[src/rtl/vc_fifo_bank_if.sv]
// Shared write/read ports and per-channel status of the virtual-channel FIFO bank.
interface vc_fifo_bank_if #(
   parameter int unsigned DATA_WIDTH   = 6,
   parameter int unsigned ADDR_WIDTH   = 2,
   parameter int unsigned VC_SEL_WIDTH = 1
);
   localparam int unsigned NUM_VC = 2 ** VC_SEL_WIDTH;
   localparam int unsigned CNT_W  = ADDR_WIDTH + 1;

   logic                      wr_enable;
   logic [VC_SEL_WIDTH-1:0]   wr_vc;
   logic [DATA_WIDTH-1:0]     data_in;
   logic                      rd_enable;
   logic [VC_SEL_WIDTH-1:0]   rd_vc;
   logic [CNT_W-1:0]          umbral_almost_full;
   logic [CNT_W-1:0]          umbral_almost_empty;
   logic [DATA_WIDTH-1:0]     data_out;
   logic                      valid_out;
   logic [NUM_VC-1:0]         full_fifo;
   logic [NUM_VC-1:0]         empty_fifo;
   logic [NUM_VC-1:0]         almost_full_fifo;
   logic [NUM_VC-1:0]         almost_empty_fifo;
   logic [NUM_VC-1:0]         error_vc;
   logic [NUM_VC*CNT_W-1:0]   fifo_count;

   modport master (
      output wr_enable, wr_vc, data_in, rd_enable, rd_vc,
             umbral_almost_full, umbral_almost_empty,
      input  data_out, valid_out, full_fifo, empty_fifo,
             almost_full_fifo, almost_empty_fifo, error_vc, fifo_count
   );

   modport slave (
      input  wr_enable, wr_vc, data_in, rd_enable, rd_vc,
             umbral_almost_full, umbral_almost_empty,
      output data_out, valid_out, full_fifo, empty_fifo,
             almost_full_fifo, almost_empty_fifo, error_vc, fifo_count
   );
endinterface

[src/rtl/vc_fifo_bank.sv]
// Bank of independent virtual-channel FIFOs sharing one write port and one read port,
// with per-channel count, full/empty, programmable almost-full/empty and sticky error status.
module vc_fifo_bank #(
   parameter int unsigned DATA_WIDTH   = 6,
   parameter int unsigned ADDR_WIDTH   = 2,
   parameter int unsigned VC_SEL_WIDTH = 1
) (
   input  logic          clk,
   input  logic          reset,
   vc_fifo_bank_if.slave bus
);
   localparam int unsigned NUM_VC = 2 ** VC_SEL_WIDTH;
   localparam int unsigned DEPTH  = 2 ** ADDR_WIDTH;
   localparam int unsigned CNT_W  = ADDR_WIDTH + 1;

   logic [DATA_WIDTH-1:0] mem_q [NUM_VC][DEPTH];
   logic [DATA_WIDTH-1:0] mem_d [NUM_VC][DEPTH];
   logic [ADDR_WIDTH-1:0] wr_ptr_q [NUM_VC];
   logic [ADDR_WIDTH-1:0] wr_ptr_d [NUM_VC];
   logic [ADDR_WIDTH-1:0] rd_ptr_q [NUM_VC];
   logic [ADDR_WIDTH-1:0] rd_ptr_d [NUM_VC];
   logic [CNT_W-1:0]      cnt_q [NUM_VC];
   logic [CNT_W-1:0]      cnt_d [NUM_VC];
   logic [NUM_VC-1:0]     error_q, error_d;
   logic [DATA_WIDTH-1:0] data_out_q, data_out_d;
   logic                  valid_out_q, valid_out_d;

   logic [NUM_VC-1:0]       full_c, empty_c, almost_full_c, almost_empty_c;
   logic [NUM_VC*CNT_W-1:0] fifo_count_c;
   logic [CNT_W-1:0]        af_level_c;
   logic                    af_sat_c;
   logic                    wr_acc_c, rd_acc_c;
   logic                    inc_c, dec_c;

   // Status decode from registered counts; a threshold above DEPTH forces almost_full high.
   always_comb begin
      full_c         = '0;
      empty_c        = '0;
      almost_full_c  = '0;
      almost_empty_c = '0;
      fifo_count_c   = '0;
      af_sat_c       = bus.umbral_almost_full > CNT_W'(DEPTH);
      af_level_c     = CNT_W'(DEPTH) - bus.umbral_almost_full;
      for (int i = 0; i < int'(NUM_VC); i++) begin
         full_c[i]         = cnt_q[i] == CNT_W'(DEPTH);
         empty_c[i]        = cnt_q[i] == '0;
         almost_full_c[i]  = af_sat_c || (cnt_q[i] >= af_level_c);
         almost_empty_c[i] = cnt_q[i] <= bus.umbral_almost_empty;
         fifo_count_c[i*CNT_W +: CNT_W] = cnt_q[i];
      end
   end

   // Acceptance: a full channel still takes a write when it is read in the same cycle.
   always_comb begin
      rd_acc_c = bus.rd_enable && !empty_c[bus.rd_vc];
      wr_acc_c = bus.wr_enable &&
                 (!full_c[bus.wr_vc] || (rd_acc_c && (bus.rd_vc == bus.wr_vc)));
   end

   always_comb begin
      mem_d       = mem_q;
      wr_ptr_d    = wr_ptr_q;
      rd_ptr_d    = rd_ptr_q;
      cnt_d       = cnt_q;
      error_d     = error_q;
      inc_c       = 1'b0;
      dec_c       = 1'b0;
      data_out_d  = '0;
      valid_out_d = rd_acc_c;

      if (wr_acc_c) begin
         mem_d[bus.wr_vc][wr_ptr_q[bus.wr_vc]] = bus.data_in;
      end
      if (rd_acc_c) begin
         data_out_d = mem_q[bus.rd_vc][rd_ptr_q[bus.rd_vc]];
      end
      if (bus.wr_enable && !wr_acc_c) begin
         error_d[bus.wr_vc] = 1'b1;
      end
      if (bus.rd_enable && !rd_acc_c) begin
         error_d[bus.rd_vc] = 1'b1;
      end

      for (int i = 0; i < int'(NUM_VC); i++) begin
         inc_c = wr_acc_c && (bus.wr_vc == VC_SEL_WIDTH'(i));
         dec_c = rd_acc_c && (bus.rd_vc == VC_SEL_WIDTH'(i));
         if (inc_c) begin
            wr_ptr_d[i] = wr_ptr_q[i] + ADDR_WIDTH'(1);
         end
         if (dec_c) begin
            rd_ptr_d[i] = rd_ptr_q[i] + ADDR_WIDTH'(1);
         end
         if (inc_c && !dec_c) begin
            cnt_d[i] = cnt_q[i] + CNT_W'(1);
         end else if (dec_c && !inc_c) begin
            cnt_d[i] = cnt_q[i] - CNT_W'(1);
         end
      end
   end

   always_ff @(posedge clk) begin
      if (reset) begin
         wr_ptr_q    <= '{default: '0};
         rd_ptr_q    <= '{default: '0};
         cnt_q       <= '{default: '0};
         error_q     <= '0;
         data_out_q  <= '0;
         valid_out_q <= 1'b0;
      end else begin
         wr_ptr_q    <= wr_ptr_d;
         rd_ptr_q    <= rd_ptr_d;
         cnt_q       <= cnt_d;
         error_q     <= error_d;
         data_out_q  <= data_out_d;
         valid_out_q <= valid_out_d;
      end
   end

   // Storage is never cleared; a write arriving with reset is dropped.
   always_ff @(posedge clk) begin
      if (!reset) begin
         mem_q <= mem_d;
      end
   end

   assign bus.data_out          = data_out_q;
   assign bus.valid_out         = valid_out_q;
   assign bus.full_fifo         = full_c;
   assign bus.empty_fifo        = empty_c;
   assign bus.almost_full_fifo  = almost_full_c;
   assign bus.almost_empty_fifo = almost_empty_c;
   assign bus.error_vc          = error_q;
   assign bus.fifo_count        = fifo_count_c;
endmodule

[src/flat_wrapper.sv]
// flat-port wrapper written by rule: the top's interface ports become plain ports
module vc_fifo_bank_flat 
#(
   parameter int unsigned DATA_WIDTH   = 6,
   parameter int unsigned ADDR_WIDTH   = 2,
   parameter int unsigned VC_SEL_WIDTH = 1
)
  (clk, reset, bus_wr_enable, bus_wr_vc, bus_data_in, bus_rd_enable, bus_rd_vc, bus_umbral_almost_full, bus_umbral_almost_empty, bus_data_out, bus_valid_out, bus_full_fifo, bus_empty_fifo, bus_almost_full_fifo, bus_almost_empty_fifo, bus_error_vc, bus_fifo_count);
  vc_fifo_bank_if #(.DATA_WIDTH(DATA_WIDTH), .ADDR_WIDTH(ADDR_WIDTH), .VC_SEL_WIDTH(VC_SEL_WIDTH)) bus_i ();
  input  logic clk;
  input  logic reset;
  input wire logic [$bits(bus_i.wr_enable)-1:0] bus_wr_enable;
  input wire logic [$bits(bus_i.wr_vc)-1:0] bus_wr_vc;
  input wire logic [$bits(bus_i.data_in)-1:0] bus_data_in;
  input wire logic [$bits(bus_i.rd_enable)-1:0] bus_rd_enable;
  input wire logic [$bits(bus_i.rd_vc)-1:0] bus_rd_vc;
  input wire logic [$bits(bus_i.umbral_almost_full)-1:0] bus_umbral_almost_full;
  input wire logic [$bits(bus_i.umbral_almost_empty)-1:0] bus_umbral_almost_empty;
  output wire logic [$bits(bus_i.data_out)-1:0] bus_data_out;
  output wire logic [$bits(bus_i.valid_out)-1:0] bus_valid_out;
  output wire logic [$bits(bus_i.full_fifo)-1:0] bus_full_fifo;
  output wire logic [$bits(bus_i.empty_fifo)-1:0] bus_empty_fifo;
  output wire logic [$bits(bus_i.almost_full_fifo)-1:0] bus_almost_full_fifo;
  output wire logic [$bits(bus_i.almost_empty_fifo)-1:0] bus_almost_empty_fifo;
  output wire logic [$bits(bus_i.error_vc)-1:0] bus_error_vc;
  output wire logic [$bits(bus_i.fifo_count)-1:0] bus_fifo_count;
  assign bus_i.wr_enable = bus_wr_enable;
  assign bus_i.wr_vc = bus_wr_vc;
  assign bus_i.data_in = bus_data_in;
  assign bus_i.rd_enable = bus_rd_enable;
  assign bus_i.rd_vc = bus_rd_vc;
  assign bus_i.umbral_almost_full = bus_umbral_almost_full;
  assign bus_i.umbral_almost_empty = bus_umbral_almost_empty;
  assign bus_data_out = bus_i.data_out;
  assign bus_valid_out = bus_i.valid_out;
  assign bus_full_fifo = bus_i.full_fifo;
  assign bus_empty_fifo = bus_i.empty_fifo;
  assign bus_almost_full_fifo = bus_i.almost_full_fifo;
  assign bus_almost_empty_fifo = bus_i.almost_empty_fifo;
  assign bus_error_vc = bus_i.error_vc;
  assign bus_fifo_count = bus_i.fifo_count;
  vc_fifo_bank #(.DATA_WIDTH(DATA_WIDTH), .ADDR_WIDTH(ADDR_WIDTH), .VC_SEL_WIDTH(VC_SEL_WIDTH)) u_core (.clk(clk), .reset(reset), .bus(bus_i));
endmodule
[config.mk]
export PLATFORM = asap7
export DESIGN_NAME = vc_fifo_bank_flat
export DESIGN_NICKNAME = d
export VERILOG_FILES = /design/src/rtl/vc_fifo_bank_if.sv /design/src/rtl/vc_fifo_bank.sv /design/src/flat_wrapper.sv
export SDC_FILE = /design/constraint.sdc
export NUM_CORES = 1
export LEC_CHECK = 0
export BUFFER_PORTS_ARGS = -buffer_cell BUFx2_ASAP7_75t_R
export CELL_PAD_IN_SITES_DETAIL_PLACEMENT = 1
export CELL_PAD_IN_SITES_GLOBAL_PLACEMENT = 2
export CORE_UTILIZATION = 39
export CORNER = BC
export DETAILED_ROUTE_END_ITERATION = 6
export GPL_ROUTABILITY_DRIVEN = 0
export PLACE_DENSITY_LB_ADDON = 0.1
export SETUP_SLACK_MARGIN = 20.0
export SLEW_MARGIN = 20
export SYNTH_ARGS = -nofsm -noshare
export SYNTH_HDL_FRONTEND = slang
export SYNTH_SLANG_ARGS = --single-unit
[constraint.sdc]
# times in ps, capacitances in fF
create_clock -name clk -period 320 [get_ports clk]
set_clock_uncertainty 10 [all_clocks]
set_input_delay 16 -clock clk [delete_from_list [all_inputs] [get_ports clk]]
set_output_delay 16 -clock clk [all_outputs]
set_load 2 [all_outputs]
==> reports/metrics.yaml, run 1 <==
run_status:
  status: "complete, no violations"
power:
  clockPowerShare_pct: 32.0
  p_int_uw: 801.6
  switching_share_pct: 26.45
  vdd_drop_max_v: 0.003715
  seq_power_share_pct: 43.5
  power_frac_comb_pct: 24.6
  total_power_uw: 1090
  power_switching_uw: 288.3
  leakage_uw: 0.03881
  p_per_area_nw_per_um2: 18150
placement:
  place_inst: 515
  dpl.hpwl_um: 789.3
  placed_area_um2: 56.05
  io_buffers: 40
grt:
  grt_pass1_wl_mm: 1.757
  grt_overflow_total: 0
  grt_usage_pct: 7.708
  grt_pass1_vias: 3532
  grt_max_degree: 24
die:
  die-area_um2: 186.3
  start_util_pct: 40.20
  pin_count: 41
  die_y_um: 13.65
  row_count: 42
  coreArea_um2: 131.7
  die_w_um: 13.65
logic_synthesis:
  async_flop_share_pct: 0
  ys_types: 35
  synthCells: 412
  synth-compound-area-share_pct: 18.95
  synth_comb_area_leader: "simple AND/OR/NAND/NOR gates"
  postSynthAreaPerCell_um2: 0.1285
  synth-seq-cells: 71
  ys.flop_type: "DFFHQNx1"
  synth-xor-area-share_pct: 2.121
  synth_simple_gate_area_share_pct: 29.89
  yosysWarnings: 1
  syn_area_um2: 52.93
  synth_fa_ha_area_share_pct: 1.873
  synth.net_count: 431
  ys_seq_area_share_pct: 39.12
timing:
  finalMaxSlewViolations: 0
  fmax_mhz: 3964
  finalCritPeriodShare_pct: 78.83
  hold_violations: 0
  maxSlewHeadroom_pct: 72.70
  min_period_ps: 252.3
  fin_tns_setup_ps: 0
  worst_slew_pin_slew_ps: 87.37
  finalSetupViolations: 0
  rsz0062_at_grt: "no"
critical_path:
  critPathRequiredTime_ps: 352
  crit_buf_inv: 2
  cpMaxStageDelayCell: "DFFHQNx1"
  worstSetupStartpointType: "register"
  crit_family: "simple AND/OR/NAND/NOR gates"
  endpoint_kind: "register"
  cpPeakStageDelay_ps: 57
  worstPathMaxFanout: 6
  crit_top_cell: "INVx1"
  crit_chain: "NAND2x1 > AOI211x1 > OR3x1 > INVx1 > FAx1 > INVx1 > OR4x1 > AND3x1 > OA21x2"
  critPathArrivalTime_ps: 284
  worstSetupPathType: "register to register"
clocking:
  cts_inserted_buffers: 9
  cts_num_sinks: 71
  h-tree-depth: 3
  clockRootBuffer: "BUFx4"
  cts.repair.resized: 0
  cts_buffer_depth: 2
  clk_latency_ps: 48
  path_clk_slew_ps: 18
  cts_tree: "built"
final_layout:
  fin_nets: 479
  fin_area_um2: 60.04
  synthToLayoutAreaGrowth_pct: 13.44
  stdcell_count: 549
  layout-drive-gt1-share_pct: 39.57
  diodes: 0
detailed_routing:
  routed_wl_mm: 1.089
  dr.pass1.iters: 4
  route.detailed.drc: 0
  drtAntennaViolNets: 0
  wl_per_cell_um: 1.984
  vias: 3508
  dr.first_iter.drc_count: 45
  via_per_inst: 6.390
run:
  maxCapViolCount: 0
hold_path:
  hold_path_class: "primary input to register"
sequential cells by signal (all words and copies together), names as in the netlist:
| signal | flops |
|---|---|
| u_core.bus.data_out | 6 |
| u_core.bus.valid_out | 1 |
| u_core.rd_ptr_q | 4 |
| u_core.bus.fifo_count | 6 |
| u_core.mem_q | 48 |
| u_core.bus.error_vc | 2 |
| u_core.wr_ptr_q | 4 |
cells by family after synthesis:
| group | after synthesis |
|---|---|
| DFF | 71 |
| buffers and inverters | 62 |
| and+or+nand+nor | 169 |
| adders and majority gates | 7 |
| xor gates and xnor gates | 7 |
| AOI/OAI and AO/OA | 96 |
per-stage QoR:
step	util, %	hold WS [ps]	setup WS, ps
2_1_floorplan	-	9.578	79.25
3_3_place_gp	42.57	24.43	69.64
3_5_place_dp	42.57	24.76	63.05
4_1_cts	45.60	2.846	67.14
5_1_grt	45.60	3.053	56.64
6_report	45.60	4.829	67.74
path summary, 6_finish.rpt:
kind	startpoint	to	slack, ps	depth (start not counted)
setup / recovery	u_core.bus.fifo_count[0]$_SDFFE_PP0P_	u_core.bus.fifo_count[2]$_SDFFE_PP0P_	68	9
hold / removal	bus_rd_enable	u_core.bus.error_vc[0]$_SDFF_PP0_	5	4
setup reg to reg	u_core.bus.fifo_count[0]$_SDFFE_PP0P_	u_core.bus.fifo_count[2]$_SDFFE_PP0P_	68	9
hold reg to reg	u_core.mem_q[46]$_DFFE_PP_	u_core.mem_q[46]$_DFFE_PP_	35	2
layer usage:
metal / global-route usage [%] / vias to the layer above / wire (um)
M7: 0 / - / 0
M3: 16.02 / 97 / 548
M1: - / 1472 / -
M4: 2.296 / 23 / 51
M6: 0 / 0 / 0
M2: 16.58 / 1916 / 465
M5: 2.537 / 0 / 23
layout make-up:
cell class | count | area, um^2
clock buffers | 15 | 2.610
repair buffers | 62 | 4.578
inverters | 37 | 1.662
fillers | 884 | 71.62
well taps | 84 | 2.449
clock inverters | 1 | 0.07290
multi-input cells | 279 | 27.96
flip-flops and latches | 71 | 20.70
power by group through the flow:
stage,Combinational (uW),Sequential [uW],Clock (uW)
after detailed placement,264,487,0
after global placement,263,487,0
final,268,474,348
after global routing,281,478,364
after CTS,270,475,353
after floorplan,238,478,0
tightest hold or removal path: stages:
cell and delay (ps):
BUFx2 18, NAND2x1 15, OAI21x1 8, OA21x2 16
what timing repair did:
item	in CTS	in global routing
setup buffers	0	0
hold endpoints to repair	53	0
hold buffers	18	0
cell usage after synthesis (7+ instances only):
| cell | number | area (um^2) |
|---|---|---|
| AND2x2 | 24 | 2.100 |
| AND3x1 | 18 | 1.575 |
| AO21x1 | 30 | 2.624 |
| BUFx2 | 8 | 0.5832 |
| BUFx3 | 8 | 0.6998 |
| BUFx6f | 9 | 1.312 |
| DFFHQNx1 | 71 | 20.70 |
| INVx1 | 34 | 1.487 |
| NAND2x1 | 62 | 5.424 |
| NOR2x1 | 16 | 1.400 |
| OA211x2 | 11 | 1.283 |
| OA21x2 | 40 | 4.082 |
| OAI21x1 | 7 | 0.8165 |
| OR3x1 | 23 | 2.012 |
| XNOR2x2 | 7 | 1.123 |
cell usage in the layout, fill, tap and decap left out, types with 11 or more instances in the layout:
cell type  count
AND3x1        18
NOR2x1        16
OA211x2       11
BUFx2         58
AND2x2        24
OR3x1         23
INVx1         34
DFFHQNx1      71
NAND2x1       62
OA21x2        40
AO21x1        30
Note: power is estimated with default switching activity, not from simulation.
==> run 2, diff against run 1 <==
--- a/config.mk
+++ b/config.mk
@@ -8,7 +8,7 @@
 export BUFFER_PORTS_ARGS = -buffer_cell BUFx2_ASAP7_75t_R
 export CELL_PAD_IN_SITES_DETAIL_PLACEMENT = 1
 export CELL_PAD_IN_SITES_GLOBAL_PLACEMENT = 2
-export CORE_UTILIZATION = 39
+export CORE_UTILIZATION = 35
 export CORNER = BC
 export DETAILED_ROUTE_END_ITERATION = 6
 export GPL_ROUTABILITY_DRIVEN = 0
==> constraint.sdc (replaced) <==
# times in ps, capacitances in fF
create_clock -name clk -period 220 [get_ports clk]
set_clock_uncertainty 10 [all_clocks]
set_input_delay 11 -clock clk [delete_from_list [all_inputs] [get_ports clk]]
set_output_delay 11 -clock clk [all_outputs]
set_load 2 [all_outputs]
==> run 2 against run 1 <==
Against the previous run:
- register-to-register slack got worse by 67 ps
- critical path depth grew 1
- routed wire length is 4.3% higher
- count of clock-buffer cells in the layout is 1 lower
- sequential share of layout area decreased by 1.7 points
- clock power shrank 4%
- fmax rose by 15%
- critical path type unchanged
- critical endpoint unchanged
- largest cell class unchanged
==> reports/metrics.yaml, run 2 (synthesized netlist as in run 1, its figures left out) <==
run_status:
  status: "complete, no violations"
critical_path:
  critPathLaunch: "u_core.bus.fifo_count[0]$_SDFFE_PP0P_"
  crit_top_cell: "INVx1"
  crit-reg2reg-launch: "u_core.bus.fifo_count[0]$_SDFFE_PP0P_"
  cpPeakStageDelay_ps: 45  # -11 ps
  critPathRequiredTime_ps: 250  # -103 ps
  worstSetupPathType: "register to register"
  reg2reg_depth: 10  # +1
  rrSetupSlack_ps: 0.4  # -67 ps
  setup.worst_path.end: "u_core.bus.fifo_count[2]$_SDFFE_PP0P_"
  crit_chain: "BUFx6f > NAND3x2 > AND3x1 > OR3x1 > INVx1 > FAx1 > INVx1 > OR4x1 > AOI21x1 > OA21x2"
  worstPathMaxFanout: 2  # -4
  critPathArrivalTime_ps: 249  # -35 ps
  cpMaxStageDelayCell: "DFFHQNx2"
  endpoint_kind: "register"
  worstSetupStartpointType: "register"
  r2r-end: "u_core.bus.fifo_count[2]$_SDFFE_PP0P_"
clocking:
  clockRootBuffer: "BUFx4"
  cts_inserted_buffers: 9  # unchanged
  path_clk_slew_ps: 17  # about the same
  cts_num_sinks: 71  # unchanged
  cts_buffer_depth: 2  # unchanged
  cts_tree: "built"
  clk_latency_ps: 47  # about the same
  h-tree-depth: 3  # unchanged
final_layout:
  regMostFlops: "u_core.mem_q"
  synthToLayoutAreaGrowth_pct: 19.56
  layout_commonest_cell: "DFFHQNx1"
  layout-drive-gt1-share_pct: 47.17  # +7.6 points
  final_cell_mix: "DFFHQNx1, BUFx2, NAND2x1"
  diodes: 0  # unchanged
  fin_nets: 510  # +6.5%
  utilization_pct: 42.49  # -3.1 points
  stdcell_count: 584  # +6.4%
  largest_reg_flops: 48  # unchanged
timing:
  fmax_mhz: 4555  # +15%
  maxSlewHeadroom_pct: 76.56  # +3.9 points
  finalCritPeriodShare_pct: 99.80  # +21 points
  min_period_ps: 219.6  # -32.70 ps
  worst_slew_pin_slew_ps: 75.02  # -12.35 ps
  hold_ws_ps: 1.057  # -3.772 ps
  finalSetupViolations: 0  # unchanged
  hold_violations: 0  # unchanged
  fin_ws_ps: 0.4368  # -67.30 ps
  rsz0062_at_grt: "yes"
  finalMaxSlewViolations: 0  # unchanged
detailed_routing:
  drtAntennaViolNets: 0  # unchanged
  via_per_inst: 6.235  # -2.4%
  dr.pass1.iters: 2  # -2
  dr.first_iter.drc_count: 51  # +13%
  drt-m2-wl_um: 497  # +6.9%
  route.m4.wl_um: 49  # -3.9%
  wl_per_cell_um: 1.945  # -1.9%
  wl_m3_um: 561  # +2.4%
  vias: 3641  # +3.8%
  route.detailed.drc: 0  # unchanged
  routed_wl_mm: 1.136  # +4.3%
run:
  maxCapViolCount: 0  # unchanged
placement:
  place_inst: 537  # +4.3%
  pre_cts_slack_ps: 0.3797  # -62.67 ps
  io_buffers: 40  # unchanged
  dpl.hpwl_um: 829  # +5.0%
power:
  total_power_uw: 1467  # +35%
  p_per_area_nw_per_um2: 23180  # +28%
  leakage_uw: 0.04324  # +11%
  vdd_drop_max_v: 0.003916  # +5.4%
grt:
  grt_pass1_wl_mm: 1.789  # +1.8%
  grt_max_degree: 22  # -8.3%
  grt_overflow_total: 0  # unchanged
  grt_usage_pct: 6.935  # -0.77 points
  grt_pass1_vias: 3642  # +3.1%
die:
  row_count: 45  # +7.1%
  die_w_um: 14.30  # +4.7%
  die-area_um2: 204.4  # +9.7%
  start_util_pct: 35.54  # -4.7 points
  die_y_um: 14.30  # +4.7%
  pin_count: 41  # unchanged
  coreArea_um2: 148.9  # +13%
hold_path:
  hold_depth: 4  # unchanged
  hold_path_class: "primary input to register"
[run 2: cell count changes in the layout (fill, tap and decap cells not counted), moves of 4 or more]
cell      change
NAND2x1      -11
DFFHQNx1      -4
BUFx2         +4
BUFx6f        +9
NAND2x2      +11
BUFx3        +19
DFFHQNx2      +4
[run 2: repair_timing]
item / CTS / global route
hold buffers: 20 / 2
hold endpoints to repair: 51 / 4
endpoints found under the setup margin: 16 / 40
setup buffers: 3 / 6
resized for setup: 9 / 20
gates cloned: 0 / 2
pin swaps: 8 / 7
[run 2: cell type report]
cell class              count  area, um^2
fillers                   967       85.66
multi-input cells         279       28.81
flip-flops and latches     71       20.76
repair buffers             93       7.771
well taps                  90       2.624
inverters                  37       1.735
clock buffers              14       1.575
[run 2: where the power goes]
group	total, uW	switching, uW	leakage [uW]	internal (uW)
Sequential	690	68.0	0.0106	622
Combinational	442	183	0.0314	259
Clock	335	168	0.00122	166
Total	1470	419	0.0432	1050
[run 2: worst max-delay path: cells and delay by family (launching register included)]
family / cells / cell delay, ps
AOI/OAI and AO/OA: 2 / 26
adders and majority gates: 1 / 20
buffers and inverters: 3 / 35
DFF: 1 / 45
and+or+nand+nor: 4 / 75
[run 2: routing by layer]
layer  vias to the layer above  track usage (%)
M1                        1531                -
M2                        1992            14.78
M3                          96            14.25
M4                          20            2.008
M5                           2            2.591
M6                           0                0
M7                           -                0
[run 2: how the worst min path moves through the flow]
stage	from	endpoint	slack (ps)
floorplan	bus_data_in[2]	u_core.mem_q[14]$_DFFE_PP_	5
global placement	reset	u_core.wr_ptr_q[1]$_SDFFE_PP0P_	20
detailed placement	reset	u_core.wr_ptr_q[1]$_SDFFE_PP0P_	20
CTS	bus_data_in[1]	u_core.mem_q[7]$_DFFE_PP_	0.4
global route	bus_data_in[4]	u_core.mem_q[34]$_DFFE_PP_	0.4
finish	bus_data_in[4]	u_core.mem_q[34]$_DFFE_PP_	1
[run 2: stage by stage]
step	TNS, ps	area (um^2)
2_1_floorplan	-17.45	53.14
3_3_place_gp	0	57.96
3_5_place_dp	0	57.96
4_1_cts	-7.788	61.51
5_1_grt	-12.57	63.28
6_report	0	63.28
==> run 3, diff against run 2 <==
==> constraint.sdc (replaced) <==
# times in ps, capacitances in fF
create_clock -name clk -period 200 [get_ports clk]
set_clock_uncertainty 10 [all_clocks]
set_input_delay 10 -clock clk [delete_from_list [all_inputs] [get_ports clk]]
set_output_delay 10 -clock clk [all_outputs]
set_load 2 [all_outputs]
==> run 3 against run 2 <==
Against the previous run:
- the run now ends with negative setup slack unresolved
- worst setup slack worse by 20 ps
- final area up 7.7%
- critical path depth is the same
- combinational power is 29% higher
- via count grew 6.4%
- largest cell class unchanged
- largest power group unchanged
==> reports/metrics.yaml, run 3 (synthesized netlist as in run 1, its figures left out) <==
run_status:
  status: "complete, but fails checks"
  violations: "negative setup slack"
die:
  start_util_pct: 35.54  # unchanged
  die_y_um: 14.30  # unchanged
  die-area_um2: 204.4  # unchanged
  row_count: 45  # unchanged
  die_w_um: 14.30  # unchanged
  pin_count: 41  # unchanged
  coreArea_um2: 148.9  # unchanged
timing:
  finalMaxSlewViolations: 0  # unchanged
  min_period_ps: 219.5  # -0.09814 ps
  worst_slew_pin_slew_ps: 57.21  # -17.81 ps
  fmax_mhz: 4557  # about the same
  maxSlewHeadroom_pct: 82.12  # +5.6 points
  finalCritPeriodShare_pct: 109.7  # +9.9 points
  fin_ws_ps: -19.47  # -19.90 ps
  finalSetupViolations: 6  # +6
  hold_violations: 0  # unchanged
  rsz0062_at_grt: "yes"
  hold_ws_ps: 2.188  # +1.131 ps
  fin_tns_setup_ps: -59.95  # -59.95 ps
final_layout:
  regMostFlops: "u_core.mem_q"
  synthToLayoutAreaGrowth_pct: 28.82
  fill_cells: 993  # +2.7%
  layout_commonest_cell: "DFFHQNx1"
  final_cell_mix: "DFFHQNx1, BUFx2, OA21x2"
  fin_nets: 536  # +5.1%
  layout-drive-gt1-share_pct: 53.26  # +6.1 points
  largest_reg_flops: 48  # unchanged
  diodes: 0  # unchanged
clocking:
  h-tree-depth: 3  # unchanged
  path_clk_slew_ps: 18  # about the same
  cts_buffer_depth: 2  # unchanged
  clockRootBuffer: "BUFx4"
  cts_num_sinks: 71  # unchanged
  cts_tree: "built"
  cts_inserted_buffers: 9  # unchanged
  clk_latency_ps: 47  # about the same
detailed_routing:
  via_per_inst: 6.332  # +1.6%
  drtAntennaViolNets: 0  # unchanged
  dr.pass1.iters: 3  # +1
  route.detailed.drc: 0  # unchanged
  vias: 3875  # +6.4%
  wl_per_cell_um: 2.036  # +4.7%
  routed_wl_mm: 1.246  # +9.7%
  dr.first_iter.drc_count: 56  # +9.8%
grt:
  grt_overflow_total: 0  # unchanged
  grt_pass1_wl_mm: 1.911  # +6.8%
  grt_max_degree: 22  # unchanged
  grt_pass1_vias: 3745  # +2.8%
  grt_usage_pct: 7.405  # +0.47 points
critical_path:
  worstPathMaxFanout: 3  # +1
  worstSetupPathType: "register to register"
  crit-reg2reg-launch: "u_core.bus.fifo_count[0]$_SDFFE_PP0P_"
  critPathLaunch: "u_core.bus.fifo_count[0]$_SDFFE_PP0P_"
  critPathArrivalTime_ps: 251  # +2 ps
  worstSetupStartpointType: "register"
  endpoint_kind: "register"
  critPathRequiredTime_ps: 232  # -18 ps
hold_path:
  hold_path_class: "primary input to register"
  hp-start: "bus_data_in[2]"
placement:
  io_buffers: 40  # unchanged
  dpl.hpwl_um: 830.7  # +0.21%
power:
  leakage_uw: 0.04852  # +12%
  vdd_drop_max_v: 0.005306  # +35%
  p_per_area_nw_per_um2: 26040  # +12%
run:
  maxCapViolCount: 0  # unchanged
[run 3: worst paths after layout]
kind / end / slack [ps] / cells past startpoint
max reg2reg: u_core.bus.fifo_count[2]$_SDFFE_PP0P_ / -19 / 10
min reg2reg: u_core.mem_q[26]$_DFFE_PP_ / 34 / 2
max: u_core.bus.fifo_count[2]$_SDFFE_PP0P_ / -19 / 10
min: u_core.mem_q[26]$_DFFE_PP_ / 2 / 4
[run 3: final cells by class]
class	instances	area (um^2)	share of cell area, %
clock inverter	1	0.07290	0.1069
inverter	37	1.808	2.652
multi-input combinational	283	30.56	44.82
sequential	71	20.78	30.47
tap	90	2.624	3.849
timing repair buffer	115	10.37	15.21
clock buffer	15	1.968	2.887
[run 3: per-layer routing]
| layer | GRT usage (%) | up-vias | share of wire [%] | routed length (um) |
|---|---|---|---|---|
| M7 | 0 | - | 0 | 0 |
| M1 | - | 1597 | - | - |
| M6 | 0 | 0 | 0 | 0 |
| M3 | 14.89 | 112 | 48 | 604 |
| M2 | 16.33 | 2145 | 44 | 547 |
| M5 | 2.511 | 0 | 2.2 | 27 |
| M4 | 2.218 | 21 | 5.3 | 66 |
[run 3: what timing repair did]
action | in CTS | in global routing
setup buffers | 6 | 15
pin swaps | 29 | 46
setup endpoints to repair | 34 | 68
gates cloned | 4 | 4
hold buffers | 23 | 0
resized for setup | 31 | 44
hold endpoints to repair | 51 | 0
[run 3: where the power goes]
group / internal [uW] / switching [uW] / total, uW
combinational: 344 / 224 / 568
clock: 246 / 195 / 441
sequential: 684 / 82.8 / 767
total: 1270 / 501 / 1780
[run 3: worst max-delay path, cell delays in order, from the launching register on]
cell and delay [ps]:
DFFHQNx2 48, BUFx6f 17, NAND3x2 10, AND3x1 22
OR3x1 15, INVx1 9, FAx1 20, INVx1 9
OR4x1 28, AOI21x1 9, OA21x2 17
[run 3: stage by stage]
step | setup slack (ps) | power, uW | instances | util [%] | area, um^2
4_1_cts | -19.23 | 1712 | 593 | 43.59 | 64.92
6_report | -19.47 | 1776 | 612 | 45.78 | 68.18
3_5_place_dp | -19.07 | 1238 | 544 | 39.55 | 58.90
5_1_grt | -26.39 | 1829 | 612 | 45.78 | 68.18
2_1_floorplan | -34.93 | 1151 | 412 | - | 53.48
3_3_place_gp | -15.69 | 1234 | 544 | 39.55 | 58.90
